### src/rtl/inst_pc_ctrl_pkg.sv
// inst_pc_ctrl_pkg: shared types and constants
// for the instruction PC sequencer.
package inst_pc_ctrl_pkg;

  typedef enum logic {
    PC_IDLE = 1'b0,
    PC_RUN  = 1'b1
  } pc_state_e;

  localparam int unsigned NumLoopLevels = 3;

  localparam logic [1:0] LOOP_MODE_LINEAR = 2'd0;
  localparam logic [1:0] LOOP_MODE_ONE    = 2'd1;
  localparam logic [1:0] LOOP_MODE_TWO    = 2'd2;
  localparam logic [1:0] LOOP_MODE_THREE  = 2'd3;

endpackage

### src/rtl/inst_pc_ctrl_loop.sv
// loop_level_cnt: one hardware loop level with
// latched jump/end/count and its iteration counter.
module loop_level_cnt #(
  parameter int unsigned AddrWidth = 5
) (
  input  logic                 clk_i,
  input  logic                 rst_ni,
  input  logic                 load_i,
  input  logic [AddrWidth-1:0] jump_i,
  input  logic [AddrWidth-1:0] end_i,
  input  logic [AddrWidth-1:0] count_i,
  input  logic [AddrWidth-1:0] pc_i,
  input  logic                 inc_i,
  input  logic                 clr_iter_i,
  output logic                 hit_o,
  output logic                 take_jump_o,
  output logic                 exhausted_o,
  output logic [AddrWidth-1:0] jump_o
);

  logic [AddrWidth-1:0] jump_q;
  logic [AddrWidth-1:0] end_q;
  logic [AddrWidth-1:0] cnt_q;
  logic [AddrWidth-1:0] iter_q;
  logic [AddrWidth:0]   iter_nx;

  // One extra bit so iter+1 cannot wrap.
  assign iter_nx     = {1'b0, iter_q}
                     + (AddrWidth+1)'(1);
  assign hit_o       = (pc_i == end_q);
  assign take_jump_o = hit_o
                     && (iter_nx < {1'b0, cnt_q});
  assign exhausted_o = hit_o && !take_jump_o;
  assign jump_o      = jump_q;

  // Config latch, captured on start only.
  always_ff @(posedge clk_i or negedge rst_ni) begin
    if (!rst_ni) begin
      jump_q <= '0;
      end_q  <= '0;
      cnt_q  <= '0;
    end else if (load_i) begin
      jump_q <= jump_i;
      end_q  <= end_i;
      cnt_q  <= count_i;
    end
  end

  // Iteration counter; clear beats increment.
  always_ff @(posedge clk_i or negedge rst_ni) begin
    if (!rst_ni) begin
      iter_q <= '0;
    end else if (clr_iter_i) begin
      iter_q <= '0;
    end else if (inc_i) begin
      iter_q <= iter_q + AddrWidth'(1);
    end
  end

endmodule

### src/rtl/inst_pc_ctrl.sv
// inst_pc_ctrl: PC sequencer with up to three
// nested hardware loops, stall hold and done pulse.
module inst_pc_ctrl
  import inst_pc_ctrl_pkg::*;
#(
  parameter int unsigned InstMemDepth     = 32,
  parameter int unsigned InstMemAddrWidth =
    $clog2(InstMemDepth)
) (
  input  logic                        clk_i,
  input  logic                        rst_ni,
  input  logic                        start_i,
  input  logic                        clr_i,
  input  logic                        stall_i,
  input  logic [1:0]                  loop_mode_i,
  input  logic [InstMemAddrWidth-1:0] loop_jump_addr1_i,
  input  logic [InstMemAddrWidth-1:0] loop_jump_addr2_i,
  input  logic [InstMemAddrWidth-1:0] loop_jump_addr3_i,
  input  logic [InstMemAddrWidth-1:0] loop_end_addr1_i,
  input  logic [InstMemAddrWidth-1:0] loop_end_addr2_i,
  input  logic [InstMemAddrWidth-1:0] loop_end_addr3_i,
  input  logic [InstMemAddrWidth-1:0] loop_count1_i,
  input  logic [InstMemAddrWidth-1:0] loop_count2_i,
  input  logic [InstMemAddrWidth-1:0] loop_count3_i,
  output logic [InstMemAddrWidth-1:0] inst_pc_o,
  output logic                        inst_valid_o,
  output logic                        busy_o,
  output logic                        done_o
);

  localparam int unsigned AW = InstMemAddrWidth;
  localparam logic [AW-1:0] TopAddr =
    AW'(InstMemDepth - 1);

  pc_state_e state_q, state_d;
  logic [AW-1:0] pc_q, pc_d;
  logic [1:0]    mode_q;
  logic          done_q, done_d;

  logic [AW-1:0] jmp_in [NumLoopLevels];
  logic [AW-1:0] end_in [NumLoopLevels];
  logic [AW-1:0] cnt_in [NumLoopLevels];
  logic [AW-1:0] jmp_lv [NumLoopLevels];

  logic [NumLoopLevels-1:0] lv_hit;
  logic [NumLoopLevels-1:0] lv_take;
  logic [NumLoopLevels-1:0] lv_exh;
  logic [NumLoopLevels-1:0] eval;
  logic [NumLoopLevels-1:0] take;
  logic [NumLoopLevels-1:0] inc;
  logic [NumLoopLevels-1:0] clr_iter;

  logic          adv;
  logic          blocked;
  logic          jump_any;
  logic [AW-1:0] jump_pc;
  logic          fin_hit;
  logic          do_start;
  logic          do_jump;
  logic          do_fin;
  logic          do_step;
  logic          load;

  assign jmp_in[0] = loop_jump_addr1_i;
  assign jmp_in[1] = loop_jump_addr2_i;
  assign jmp_in[2] = loop_jump_addr3_i;
  assign end_in[0] = loop_end_addr1_i;
  assign end_in[1] = loop_end_addr2_i;
  assign end_in[2] = loop_end_addr3_i;
  assign cnt_in[0] = loop_count1_i;
  assign cnt_in[1] = loop_count2_i;
  assign cnt_in[2] = loop_count3_i;

  for (genvar g = 0; g < NumLoopLevels; g++) begin : g_lvl
    loop_level_cnt #(
      .AddrWidth(AW)
    ) u_lvl (
      .clk_i      (clk_i),
      .rst_ni     (rst_ni),
      .load_i     (load),
      .jump_i     (jmp_in[g]),
      .end_i      (end_in[g]),
      .count_i    (cnt_in[g]),
      .pc_i       (pc_q),
      .inc_i      (inc[g]),
      .clr_iter_i (clr_iter[g]),
      .hit_o      (lv_hit[g]),
      .take_jump_o(lv_take[g]),
      .exhausted_o(lv_exh[g]),
      .jump_o     (jmp_lv[g])
    );
  end

  assign adv = (state_q == PC_RUN)
            && !stall_i && !clr_i;

  // Inner-first loop priority; first taken jump wins.
  always_comb begin
    eval    = '0;
    take    = '0;
    blocked = 1'b0;
    jump_pc = '0;
    for (int k = 0; k < NumLoopLevels; k++) begin
      if (k < int'(mode_q) && !blocked) begin
        eval[k] = 1'b1;
        if (lv_take[k]) begin
          take[k] = 1'b1;
          jump_pc = jmp_lv[k];
          blocked = 1'b1;
        end
      end
    end
  end

  assign jump_any = |take;

  // Last instruction of the program for this mode.
  always_comb begin
    fin_hit = 1'b0;
    unique case (mode_q)
      LOOP_MODE_LINEAR: fin_hit = (pc_q == TopAddr);
      LOOP_MODE_ONE:    fin_hit = lv_hit[0];
      LOOP_MODE_TWO:    fin_hit = lv_hit[1];
      LOOP_MODE_THREE:  fin_hit = lv_hit[2];
      default:          fin_hit = 1'b0;
    endcase
  end

  assign do_start = !clr_i && start_i
                 && (state_q == PC_IDLE);
  assign do_jump  = adv && jump_any;
  assign do_fin   = adv && !jump_any && fin_hit;
  assign do_step  = adv && !jump_any && !fin_hit;
  assign load     = do_start;

  // Per-level counter control.
  always_comb begin
    inc      = '0;
    clr_iter = '0;
    for (int k = 0; k < NumLoopLevels; k++) begin
      inc[k]      = do_jump && take[k];
      clr_iter[k] = clr_i || do_start || do_fin
                 || (adv && eval[k] && lv_exh[k]);
    end
  end

  // Next state, PC and done pulse.
  always_comb begin
    state_d = state_q;
    pc_d    = pc_q;
    done_d  = 1'b0;
    unique case (1'b1)
      clr_i: begin
        state_d = PC_IDLE;
        pc_d    = '0;
      end
      do_start: begin
        state_d = PC_RUN;
        pc_d    = '0;
      end
      do_jump: pc_d = jump_pc;
      do_fin: begin
        state_d = PC_IDLE;
        pc_d    = '0;
        done_d  = 1'b1;
      end
      do_step: pc_d = pc_q + AW'(1);
      default: ;
    endcase
  end

  // State, PC, mode latch and done register.
  always_ff @(posedge clk_i or negedge rst_ni) begin
    if (!rst_ni) begin
      state_q <= PC_IDLE;
      pc_q    <= '0;
      mode_q  <= LOOP_MODE_LINEAR;
      done_q  <= 1'b0;
    end else begin
      state_q <= state_d;
      pc_q    <= pc_d;
      done_q  <= done_d;
      if (load) mode_q <= loop_mode_i;
    end
  end

  assign inst_pc_o    = pc_q;
  assign inst_valid_o = (state_q == PC_RUN);
  assign busy_o       = (state_q == PC_RUN);
  assign done_o       = done_q;

endmodule

### config.mk
export PLATFORM = ihp-sg13g2
export DESIGN_NAME = inst_pc_ctrl
export DESIGN_NICKNAME = d
export VERILOG_FILES = /design/src/rtl/inst_pc_ctrl_pkg.sv /design/src/rtl/inst_pc_ctrl_loop.sv /design/src/rtl/inst_pc_ctrl.sv
export SDC_FILE = /design/constraint.sdc
export NUM_CORES = 1
export LEC_CHECK = 0
export ABC_AREA = 1
export BUFFER_PORTS_ARGS = -buffer_cell sg13g2_buf_2
export CAP_MARGIN = 20
export CORE_ASPECT_RATIO = 1.5
export CORE_MARGIN = 20
export CORE_UTILIZATION = 34
export CTS_CLUSTER_DIAMETER = 60
export CTS_CLUSTER_SIZE = 8
export DETAILED_ROUTE_END_ITERATION = 6
export PLACE_DENSITY = 0.61
export SYNTH_ARGS = -nofsm -noshare
export SYNTH_HDL_FRONTEND = slang
export SYNTH_HIERARCHICAL = 1
export SYNTH_SLANG_ARGS = --single-unit
### constraint.sdc
create_clock -name clk_i -period 2.6 [get_ports clk_i]
set_clock_uncertainty 0.1 [all_clocks]
set_input_delay 0.26 -clock clk_i [delete_from_list [all_inputs] [get_ports clk_i]]
set_output_delay 0.26 -clock clk_i [all_outputs]
set_load 0.01 [all_outputs]
==> flow_metrics.tcl, run 1 <==
set metrics [dict create \
    status "finished, violations left" \
    violations "max-fanout violations" \
    drv_fanout 1 \
    crit_type "flip-flop to flip-flop" \
    clock_path_buffers 2 \
    die_w_um 155 \
    area_delta_synth_final_pct 21.9 \
    antenna_found_initial 0 \
    synth_nets 450 \
    hold_slack_ns 0.0323 \
    cp_num_buf_inv 4 \
    clock_sinks 69 \
    finalSetupViolCount 0 \
    syn-cell-area_um2 6690 \
    drive_gt1_share_pct 22.1 \
    total_power_mw 3.50 \
    num-fill-cells 1186 \
    synth_common_cells "dfrbpq_1 (69), nand2_1 (62), mux2_1 (40), nor2_1 (40), inv_1 (32)" \
    hold_buffers 0 \
    tightestPinTransition_ns 0.322 \
    dp_hpwl_mm 10.4 \
    drt-total-wl_mm 12.9 \
    place_ws_ns 0.227 \
    gp_congestion 0.524 \
    instances_no_fill 502 \
    numCtsBuffers 17 \
    ys.flop_type "dfrbpq_1" \
    relSlewSlack_pct 87.2 \
    tns_ns 0 \
    yosysTopAreaCell "dfrbpq_1" \
    seq_area_frac_synth_pct 50.5 \
    first_pass_iters 4 \
    post-route-period-util_pct 92.1 \
    cp.required_ns 2.67 \
    port-buffer-count 59 \
    cts_max_level 4 \
    synth_cell_types 26 \
    fp.dieArea_um2 32700 \
    hold_path.class "input port to flip-flop" \
    clk_pin_slew_worst_paths_ns 0.03 \
    max-vdd-ir-drop_uv 4590 \
    clock-root-buffer "buf_8" \
    grt_pass1_wl_mm 20.4 \
    synth_top_area_share_pct 50.5 \
    grt_pass1_vias 3025 \
    yosysMostFrequentCell "dfrbpq_1" \
    cp_top_family "simple AND/OR/NAND/NOR gates" \
    grt_max_degree 17 \
    synthCells 398 \
    core-area_um2 19000 \
    cts_tree "built" \
    via_count 2898 \
    clk_latency_ns 0.30 \
    start_kind "flip-flop" \
    avgSynthCellArea_um2 16.8 \
    antenna_left 0 \
    maxSlewViolCount 0 \
    power_leakage_nw 723 \
    grt_overflow 0 \
    period_needed_ns 2.39 \
    worstPathMaxFanout 8 \
    num_rows 44 \
    drtIter0Drc 103 \
    antennaDiodeCount 0 \
    ios 60 \
    avgViaCountPerCell 5.77 \
    hold_violations 0 \
    yosysWarnings 6 \
    max_stage_delay_ns 0.25 \
    max_cap_viol_count 0 \
    fin_ws_ns 0.205 \
    track_usage_pct 5.72 \
    dp.cells 474 \
    cts_resized 0 \
    worstPathCellList "buf_1 > xor2_1 > nor3_1 > nand2_1 > nor3_1 > and2_1 > inv_1 > o21ai_1 > nor2b_2 > nand2_2 > inv_4 > nor2b_2 > nand2_1 > nor2_1 > nor2_1 > inv_1 > o21ai_1" \
    rsz0062_at_grt "false" \
    ys_ff_latch 69 \
    cts_setup_buffers 0 \
    cp_data_arrival_time_ns 2.47 \
    start_util_pct 35.2 \
    crit_slowest_cell "dfrbpq_1" \
    drc 0 \
    finalNetCount 545 \
    n_tap_cell 0 \
    synth_area_leaders "dfrbpq_1 (51%), mux2_1 (11%), nand2_1 (6.7%), nor2_1 (4.3%), xor2_1 (3.5%)" \
    cp-end-kind "flip-flop" \
    die_y_um 212 \
    wire_per_inst_um 25.8 \
    timing.fmax_mhz 418 \
    power_density_nw_per_um2 429 \
]
-- placed cells by master (no fill, tap or decap), types with 6 or more instances in the layout --
master    instances
buf_2            61
o21ai_1          20
buf_16           16
buf_1            23
nor2b_1          12
nand3_1           7
xor2_1           16
nor2b_2           6
nand2_2          17
nand2_1          62
nand4_1          12
dfrbpq_1         67
nor3_1            8
mux2_1           40
nor2_1           39
a21oi_1          20
xnor2_1          11
inv_1            43
-- stage by stage --
stage | instance area (um^2) | util, %
after floorplan | 6690 | -
after global placement | 7340 | 38.6
after detailed placement | 7340 | 38.6
after CTS | 8150 | 42.9
after global routing | 8160 | 42.9
final | 8160 | 42.9
-- cells by family (layout without fill, tap and decap cells) --
kind of cell              Yosys count  after routing  share of synthesized area [%]
DFF                                69             69                           50.5
and+or+nand+nor                   174            174                           22.2
buffers and inverters              42            146                           3.96
AOI/OAI and AO/OA                  45             45                           6.29
muxes                              41             41                           11.1
xor gates and xnor gates           27             27                           5.86
-- sequential cells by signal, indices dropped and copies added, names as in the netlist --
register	count
g_lvl.u_lvl/end_q	15
mode_q	2
done_o	1
inst_pc_o	5
g_lvl.u_lvl/cnt_q	15
g_lvl.u_lvl/iter_q	15
busy_o	1
g_lvl.u_lvl/jump_o	15
-- layer usage --
| metal | track usage [%] | vias up | routed length [um] |
|---|---|---|---|
| Metal1 | - | 1569 | - |
| Metal2 | 16.0 | 1268 | 7550 |
| Metal3 | 7.72 | 61 | 4910 |
| Metal4 | 0.209 | 0 | 483 |
| Metal5 | 0 | - | 0 |
-- area by class of cell --
type	count	area, um^2	area share [%]
sequential	69	3380	41.5
multi-input combinational	287	3050	37.4
clock buffer	17	749	9.18
timing repair buffer	84	720	8.83
inverter	34	196	2.40
clock inverter	11	59.9	0.734
-- report_power, final --
part | internal, mW | switching, mW | total [mW]
Clock | 0.932 | 0.380 | 1.31
Combinational | 0.213 | 0.188 | 0.401
Sequential | 1.67 | 0.110 | 1.78
-- worst paths after layout --
path / start / to / slack [ns] / cells past startpoint
worst min register to register: g_lvl[2].u_lvl/iter_q[4]$_DFFE_PN0P_ / g_lvl[2].u_lvl/iter_q[4]$_DFFE_PN0P_ / 0.20 / 2
min in group asynchronous: rst_ni / g_lvl[2].u_lvl/jump_o[3]$_DFFE_PN0P_ / 0.11 / 1
max in group asynchronous: rst_ni / g_lvl[0].u_lvl/cnt_q[0]$_DFFE_PN0P_ / 1.66 / 4
worst max-delay path: inst_pc_o[0]$_DFFE_PN0P_ / g_lvl[1].u_lvl/iter_q[4]$_DFFE_PN0P_ / 0.21 / 17
worst max register to register: inst_pc_o[0]$_DFFE_PN0P_ / g_lvl[1].u_lvl/iter_q[4]$_DFFE_PN0P_ / 0.21 / 17
worst min-delay path: loop_count2_i[2] / g_lvl[1].u_lvl/cnt_q[2]$_DFFE_PN0P_ / 0.03 / 3
-- worst reg2reg max path: cells and delay by family (launching register included) --
| family | cells | stage delay, ns |
|---|---|---|
| xor gates and xnor gates | 1 | 0.10 |
| DFF | 1 | 0.25 |
| and+or+nand+nor | 10 | 1.21 |
| buffers and inverters | 4 | 0.38 |
| AOI/OAI and AO/OA | 2 | 0.24 |
Note: power is estimated with default switching activity, not from simulation.
==> run 2: changes to the inputs <==
- ABC_AREA: 1 -> not set
==> flow_metrics.tcl, run 2 <==
set metrics [dict create \
    start_util_pct 35.2 \
    grt_pass1_vias 3109 \
    max_stage_delay_ns 0.25 \
    cp_data_arrival_time_ns 2.19 \
    track_usage_pct 5.72 \
    cts_tree "built" \
    mostFrequentLayoutCells "dfrbpq_1 (69), buf_2 (60), mux2_1 (40)" \
    synth_common_cells "dfrbpq_1 (69), mux2_1 (40), nand2_1 (31)" \
    num-fill-cells 1151 \
    drv_fanout 1 \
    synth_top_area_share_pct 50.8 \
    syn-cell-area_um2 6660 \
    synth_area_leaders "dfrbpq_1 (51%), mux2_1 (11%), xnor2_1 (3.9%), nand2_1 (3.4%), o21ai_1 (3.0%)" \
    p_sw_share_pct 17.6 \
    grt_pass1_wl_mm 20.3 \
    tns_ns 0 \
    via_count 2989 \
    r2r_setup_slack_ns 0.48 \
    antenna_found_initial 0 \
    numCtsBuffers 17 \
    cp_top_family "simple AND/OR/NAND/NOR gates" \
    num_rows 44 \
    power_density_nw_per_um2 404 \
    rsz0062_at_grt "false" \
    synthCells 368 \
    pwr-share-comb_pct 9.0 \
    seq_area_frac_synth_pct 50.8 \
    dp_hpwl_mm 10.6 \
    wire_per_inst_um 27.6 \
    status "finished, violations left" \
    crit_type "flip-flop to flip-flop" \
    seqPwrFrac_pct 51.3 \
    p_sw_mw 0.578 \
    finalSetupViolCount 0 \
    drc 0 \
    post-route-period-util_pct 81.7 \
    hold_path.class "input port to flip-flop" \
    core-area_um2 18900 \
    timing.fmax_mhz 471 \
    total_power_mw 3.28 \
    maxSlewViolCount 0 \
    multi_input_comb_area_um2 3040 \
    worstPathMaxFanout 8 \
    clock_path_buffers 2 \
    cts_max_level 4 \
    die_w_um 154 \
    avgSynthCellArea_um2 18.1 \
    ys_ff_latch 69 \
    die_y_um 211 \
    power_leakage_nw 724 \
    period_needed_ns 2.12 \
    ios 60 \
    max-vdd-ir-drop_uv 7000 \
    relSlewSlack_pct 87.0 \
    cts_setup_buffers 0 \
    hold_violations 0 \
    grt_max_degree 17 \
    antennaDiodeCount 0 \
    area_delta_synth_final_pct 22.0 \
    drive_gt1_share_pct 17.9 \
    crit_slowest_cell "dfrbpq_1" \
    synth_nets 420 \
    ys.flop_type "dfrbpq_1" \
    yosysWarnings 6 \
    avgViaCountPerCell 6.28 \
    seq_area_um2 3380 \
    clock-root-buffer "buf_8" \
    cp-end-kind "flip-flop" \
    drtIter0Drc 157 \
    finalNetCount 519 \
    first_pass_iters 4 \
    yosysMostFrequentCell "dfrbpq_1" \
    tightestPinTransition_ns 0.325 \
    p_int_mw 2.70 \
    hold_slack_ns 0.0381 \
    clk_latency_ns 0.30 \
    mostFrequentLayoutCell "dfrbpq_1" \
    fp.dieArea_um2 32600 \
    antenna_left 0 \
    grt_overflow 0 \
    cp.required_ns 2.67 \
    drt-total-wl_mm 13.2 \
    start_kind "flip-flop" \
    gp_congestion 0.544 \
    p_clk_share_pct 39.7 \
    n_tap_cell 0 \
    clock_sinks 69 \
    violations "max-fanout violations" \
    max_cap_viol_count 0 \
    yosysTopAreaCell "dfrbpq_1" \
    synth_cell_types 32 \
    clk_pin_slew_worst_paths_ns 0.03 \
    cp_num_buf_inv 1 \
    port-buffer-count 59 \
    worstPathCellList "and3_2 > a21oi_1 > nor3_1 > a221oi_1 > and2_1 > buf_1 > or2_1 > or2_1 > nor3_2 > nand2_1 > o21ai_1 > a21oi_1" \
]
run 2: changes by cell type in the layout (fill, tap and decap cells not counted), sizes merged, moves of 7 or more:
cell / before / now
a221oi: 0 / 10
inv: 45 / 29
nand2: 79 / 31
nand2b: 1 / 12
nor2: 43 / 23
xnor2: 11 / 18
run 2: per-layer routing:
layer / part of all wire, % / vias up / routed length (um) / global-route usage [%]
Metal5: 0.030 / - / 4 / 0
Metal4: 3.8 / 2 / 504 / 0.404
Metal3: 40 / 81 / 5220 / 8.20
Metal2: 56 / 1347 / 7420 / 15.1
Metal1: - / 1559 / - / -
run 2: final cells by class:
type	instances	share of cell area (%)
inverters	18	1.21
clock inverters	11	0.737
multi-input cells	270	37.4
flip-flops and latches	69	41.6
repair buffers	91	9.81
clock buffers	17	9.23
run 2: per-stage QoR:
stage | util [%] | setup WS, ns | cell area (um^2) | cells
after global placement | 38.4 | 0.587 | 7260 | 445
final | 42.9 | 0.476 | 8120 | 476
after CTS | 42.7 | 0.494 | 8070 | 473
after floorplan | - | 0.908 | 6660 | 368
after detailed placement | 38.4 | 0.523 | 7260 | 445
after global routing | 42.9 | 0.336 | 8120 | 476
run 2: repair_timing:
item | 4_1_cts | 5_1_grt
gates resized for setup | 0 | 0
endpoints found under the hold margin | 0 | 3
hold buffers | 0 | 3
run 2: worst reg2reg max path, stage by stage (launching register included):
cell and delay, ns:
dfrbpq_1 0.25, and3_2 0.21, a21oi_1 0.08, nor3_1 0.12
a221oi_1 0.12, and2_1 0.14, buf_1 0.15, or2_1 0.14
or2_1 0.15, nor3_2 0.23, nand2_1 0.13, o21ai_1 0.11
a21oi_1 0.07
run 2: path summary, 6_finish.rpt:
check	startpoint	cells past startpoint	end
max reg2reg	g_lvl[0].u_lvl/iter_q[1]$_DFFE_PN0P_	12	g_lvl[2].u_lvl/iter_q[4]$_DFFE_PN0P_
max in group asynchronous	rst_ni	4	g_lvl[0].u_lvl/iter_q[3]$_DFFE_PN0P_
min reg2reg	g_lvl[2].u_lvl/jump_o[0]$_DFFE_PN0P_	2	inst_pc_o[0]$_DFFE_PN0P_
min in group asynchronous	rst_ni	1	g_lvl[1].u_lvl/end_q[3]$_DFFE_PN0P_
min	loop_count1_i[3]	3	g_lvl[0].u_lvl/cnt_q[3]$_DFFE_PN0P_
max	g_lvl[0].u_lvl/iter_q[1]$_DFFE_PN0P_	12	g_lvl[2].u_lvl/iter_q[4]$_DFFE_PN0P_
run 2: cells by family (layout without fill, tap and decap cells):
logic type,after synthesis,count (layout),share of synthesized area [%]
simple gates,137,137,18.3
compound gates,63,63,9.86
xor+xnor,30,30,6.54
mux,40,40,10.9
flops,69,69,50.8
buf+inv,29,137,3.60
run 2: power groups by stage:
stage	registers (mW)	logic [mW]	clock network, mW
2_1_floorplan	1.67	0.220	0
3_3_place_gp	1.69	0.287	0
3_5_place_dp	1.70	0.291	0
4_1_cts	1.69	0.295	1.32
5_1_grt	1.70	0.327	1.37
6_report	1.68	0.295	1.30
==> run 3: changes to the inputs <==
- ABC_AREA: not set -> 1
- clock period: 2.6 -> 2.2 ns (I/O delays scaled with it)
==> flow_metrics.tcl, run 3 (synthesized netlist as in run 1, its figures left out) <==
set metrics [dict create \
    drtIter0Drc 123 \
    clock_sinks 69 \
    status "finished, violations left" \
    num_rows 44 \
    final_area_um2 8730 \
    finalNetCount 586 \
    finalSetupViolCount 0 \
    dp_hpwl_mm 10.2 \
    antenna_left 0 \
    max-vdd-ir-drop_uv 9300 \
    gp_congestion 0.528 \
    seqPwrFrac_pct 50.6 \
    grt_pass1_vias 3114 \
    period_needed_ns 2.11 \
    power_leakage_nw 701 \
    grt_max_degree 17 \
    maxSlewViolCount 0 \
    cp_data_arrival_time_ns 2.18 \
    pwr-share-comb_pct 12.3 \
    crit_type "flip-flop to flip-flop" \
    clock-root-buffer "buf_8" \
    numCtsBuffers 17 \
    grt_pass1_wl_mm 20.3 \
    grt_overflow 0 \
    tns_ns 0 \
    cp.required_ns 2.27 \
    clk_latency_ns 0.30 \
    antennaDiodeCount 0 \
    hold_violations 0 \
    post-route-period-util_pct 96.1 \
    p_clk_share_pct 37.1 \
    p_int_mw 3.37 \
    track_usage_pct 5.67 \
    cts_tree "built" \
    worstPathMaxFanout 6 \
    drive_gt1_share_pct 23.9 \
    tightestPinTransition_ns 0.292 \
    clock_path_buffers 2 \
    relSlewSlack_pct 88.4 \
    max_cap_viol_count 0 \
    drc 0 \
    violations "max-fanout violations" \
    via_count 3028 \
    fp.dieArea_um2 32700 \
    hold_path.class "input port to flip-flop" \
    ios 60 \
    first_pass_iters 4 \
    antenna_found_initial 0 \
    p_sw_share_pct 19.2 \
    cts_max_level 4 \
    n_tap_cell 0 \
    cp-end-kind "flip-flop" \
    p_sw_mw 0.801 \
    die_y_um 212 \
    port-buffer-count 59 \
    die_w_um 155 \
    area_delta_synth_final_pct 30.5 \
    drt-total-wl_mm 13.0 \
    post-route-util_pct 46.0 \
    core-area_um2 19000 \
    start_util_pct 35.2 \
    clk_pin_slew_worst_paths_ns 0.03 \
    avgViaCountPerCell 5.58 \
    timing.fmax_mhz 473 \
    start_kind "flip-flop" \
    mostFrequentLayoutCells "buf_2 (67), nand2_1 (60), dfrbpq_1 (60)" \
    mostFrequentLayoutCell "buf_2" \
    drv_fanout 1 \
    wire_per_inst_um 24.0 \
    place_area_um2 7410 \
    power_density_nw_per_um2 477 \
]
run 3: cell count changes in the layout (fill, tap and decap cells not counted), sizes merged, moves of 6 or more:
cell / delta
nand2: +48
dlygate4sd3: +22
nor2: +20
inv: +16
buf: +12
nand2b: -11
a221oi: -10
xnor2: -7
a22oi: -6
and3: -6
run 3: per-stage QoR:
step / total power, mW / worst slack, ns / std cells / hold slack, ns
finish: 4.17 / 0.0864 / 543 / 0.0181
global route: 4.34 / -0.0564 / 543 / 0.0000717
CTS: 4.18 / 0.0211 / 530 / 0.000896
detailed placement: 2.60 / 0.0475 / 483 / 0.188
global placement: 2.59 / 0.111 / 483 / 0.184
floorplan: 2.43 / 0.247 / 398 / 0.168
run 3: routing by layer:
layer / up-vias / part of all wire, % / GRT usage [%] / wire length [um]
Metal5: - / 0 / 0 / 0
Metal3: 40 / 38 / 7.85 / 4980
Metal4: 0 / 1.8 / 0 / 240
Metal1: 1657 / - / - / -
Metal2: 1331 / 60 / 15.8 / 7830
run 3: critical path, cell delays in order (launching register included):
cell      delay [ns]
dfrbpq_1        0.23
nand4_1         0.29
xnor2_1         0.20
nand2_2         0.07
nand2_2         0.05
and2_1          0.09
inv_1           0.06
o21ai_1         0.17
nor2b_2         0.07
nand2_2         0.05
inv_4           0.03
nor2b_2         0.10
buf_1           0.16
nand3_1         0.10
buf_4           0.11
nand2_1         0.04
nand2_1         0.06
run 3: worst paths after layout:
check,depth (start not counted),start,slack (ns),to
setup / recovery,16,g_lvl[2].u_lvl/iter_q[1]$_DFFE_PN0P_,0.09,inst_pc_o[4]$_DFFE_PN0P_
hold / removal,2,loop_jump_addr2_i[4],0.02,g_lvl[1].u_lvl/jump_o[4]$_DFFE_PN0P_
max in group asynchronous,4,rst_ni,1.41,done_o$_DFF_PN0_
hold reg to reg,2,g_lvl[2].u_lvl/iter_q[4]$_DFFE_PN0P_,0.19,g_lvl[2].u_lvl/iter_q[4]$_DFFE_PN0P_
min in group asynchronous,2,rst_ni,0.21,g_lvl[1].u_lvl/jump_o[1]$_DFFE_PN0P_
setup reg to reg,16,g_lvl[2].u_lvl/iter_q[1]$_DFFE_PN0P_,0.09,inst_pc_o[4]$_DFFE_PN0P_
run 3: power groups by stage:
| stage | Sequential (mW) | Combinational [mW] | Clock (mW) |
|---|---|---|---|
| 4_1_cts | 2.11 | 0.501 | 1.57 |
| 5_1_grt | 2.14 | 0.568 | 1.63 |
| 3_5_place_dp | 2.12 | 0.476 | 0 |
| 2_1_floorplan | 2.08 | 0.350 | 0 |
| 3_3_place_gp | 2.12 | 0.472 | 0 |
| 6_report | 2.11 | 0.512 | 1.55 |
run 3: layout make-up:
type | instances | area [um^2]
multi-input cells | 287 | 3070
flip-flops and latches | 69 | 3400
clock inverters | 11 | 59.9
repair buffers | 125 | 1260
fillers | 1141 | 10300
clock buffers | 17 | 749
inverters | 34 | 196
run 3: timing repair:
| action | CTS | global route |
|---|---|---|
| hold buffers | 19 | 6 |
| gates resized for setup | 0 | 18 |
| endpoints found under the hold margin | 19 | 6 |
| setup buffers | 0 | 7 |
| setup endpoints to repair | 0 | 20 |
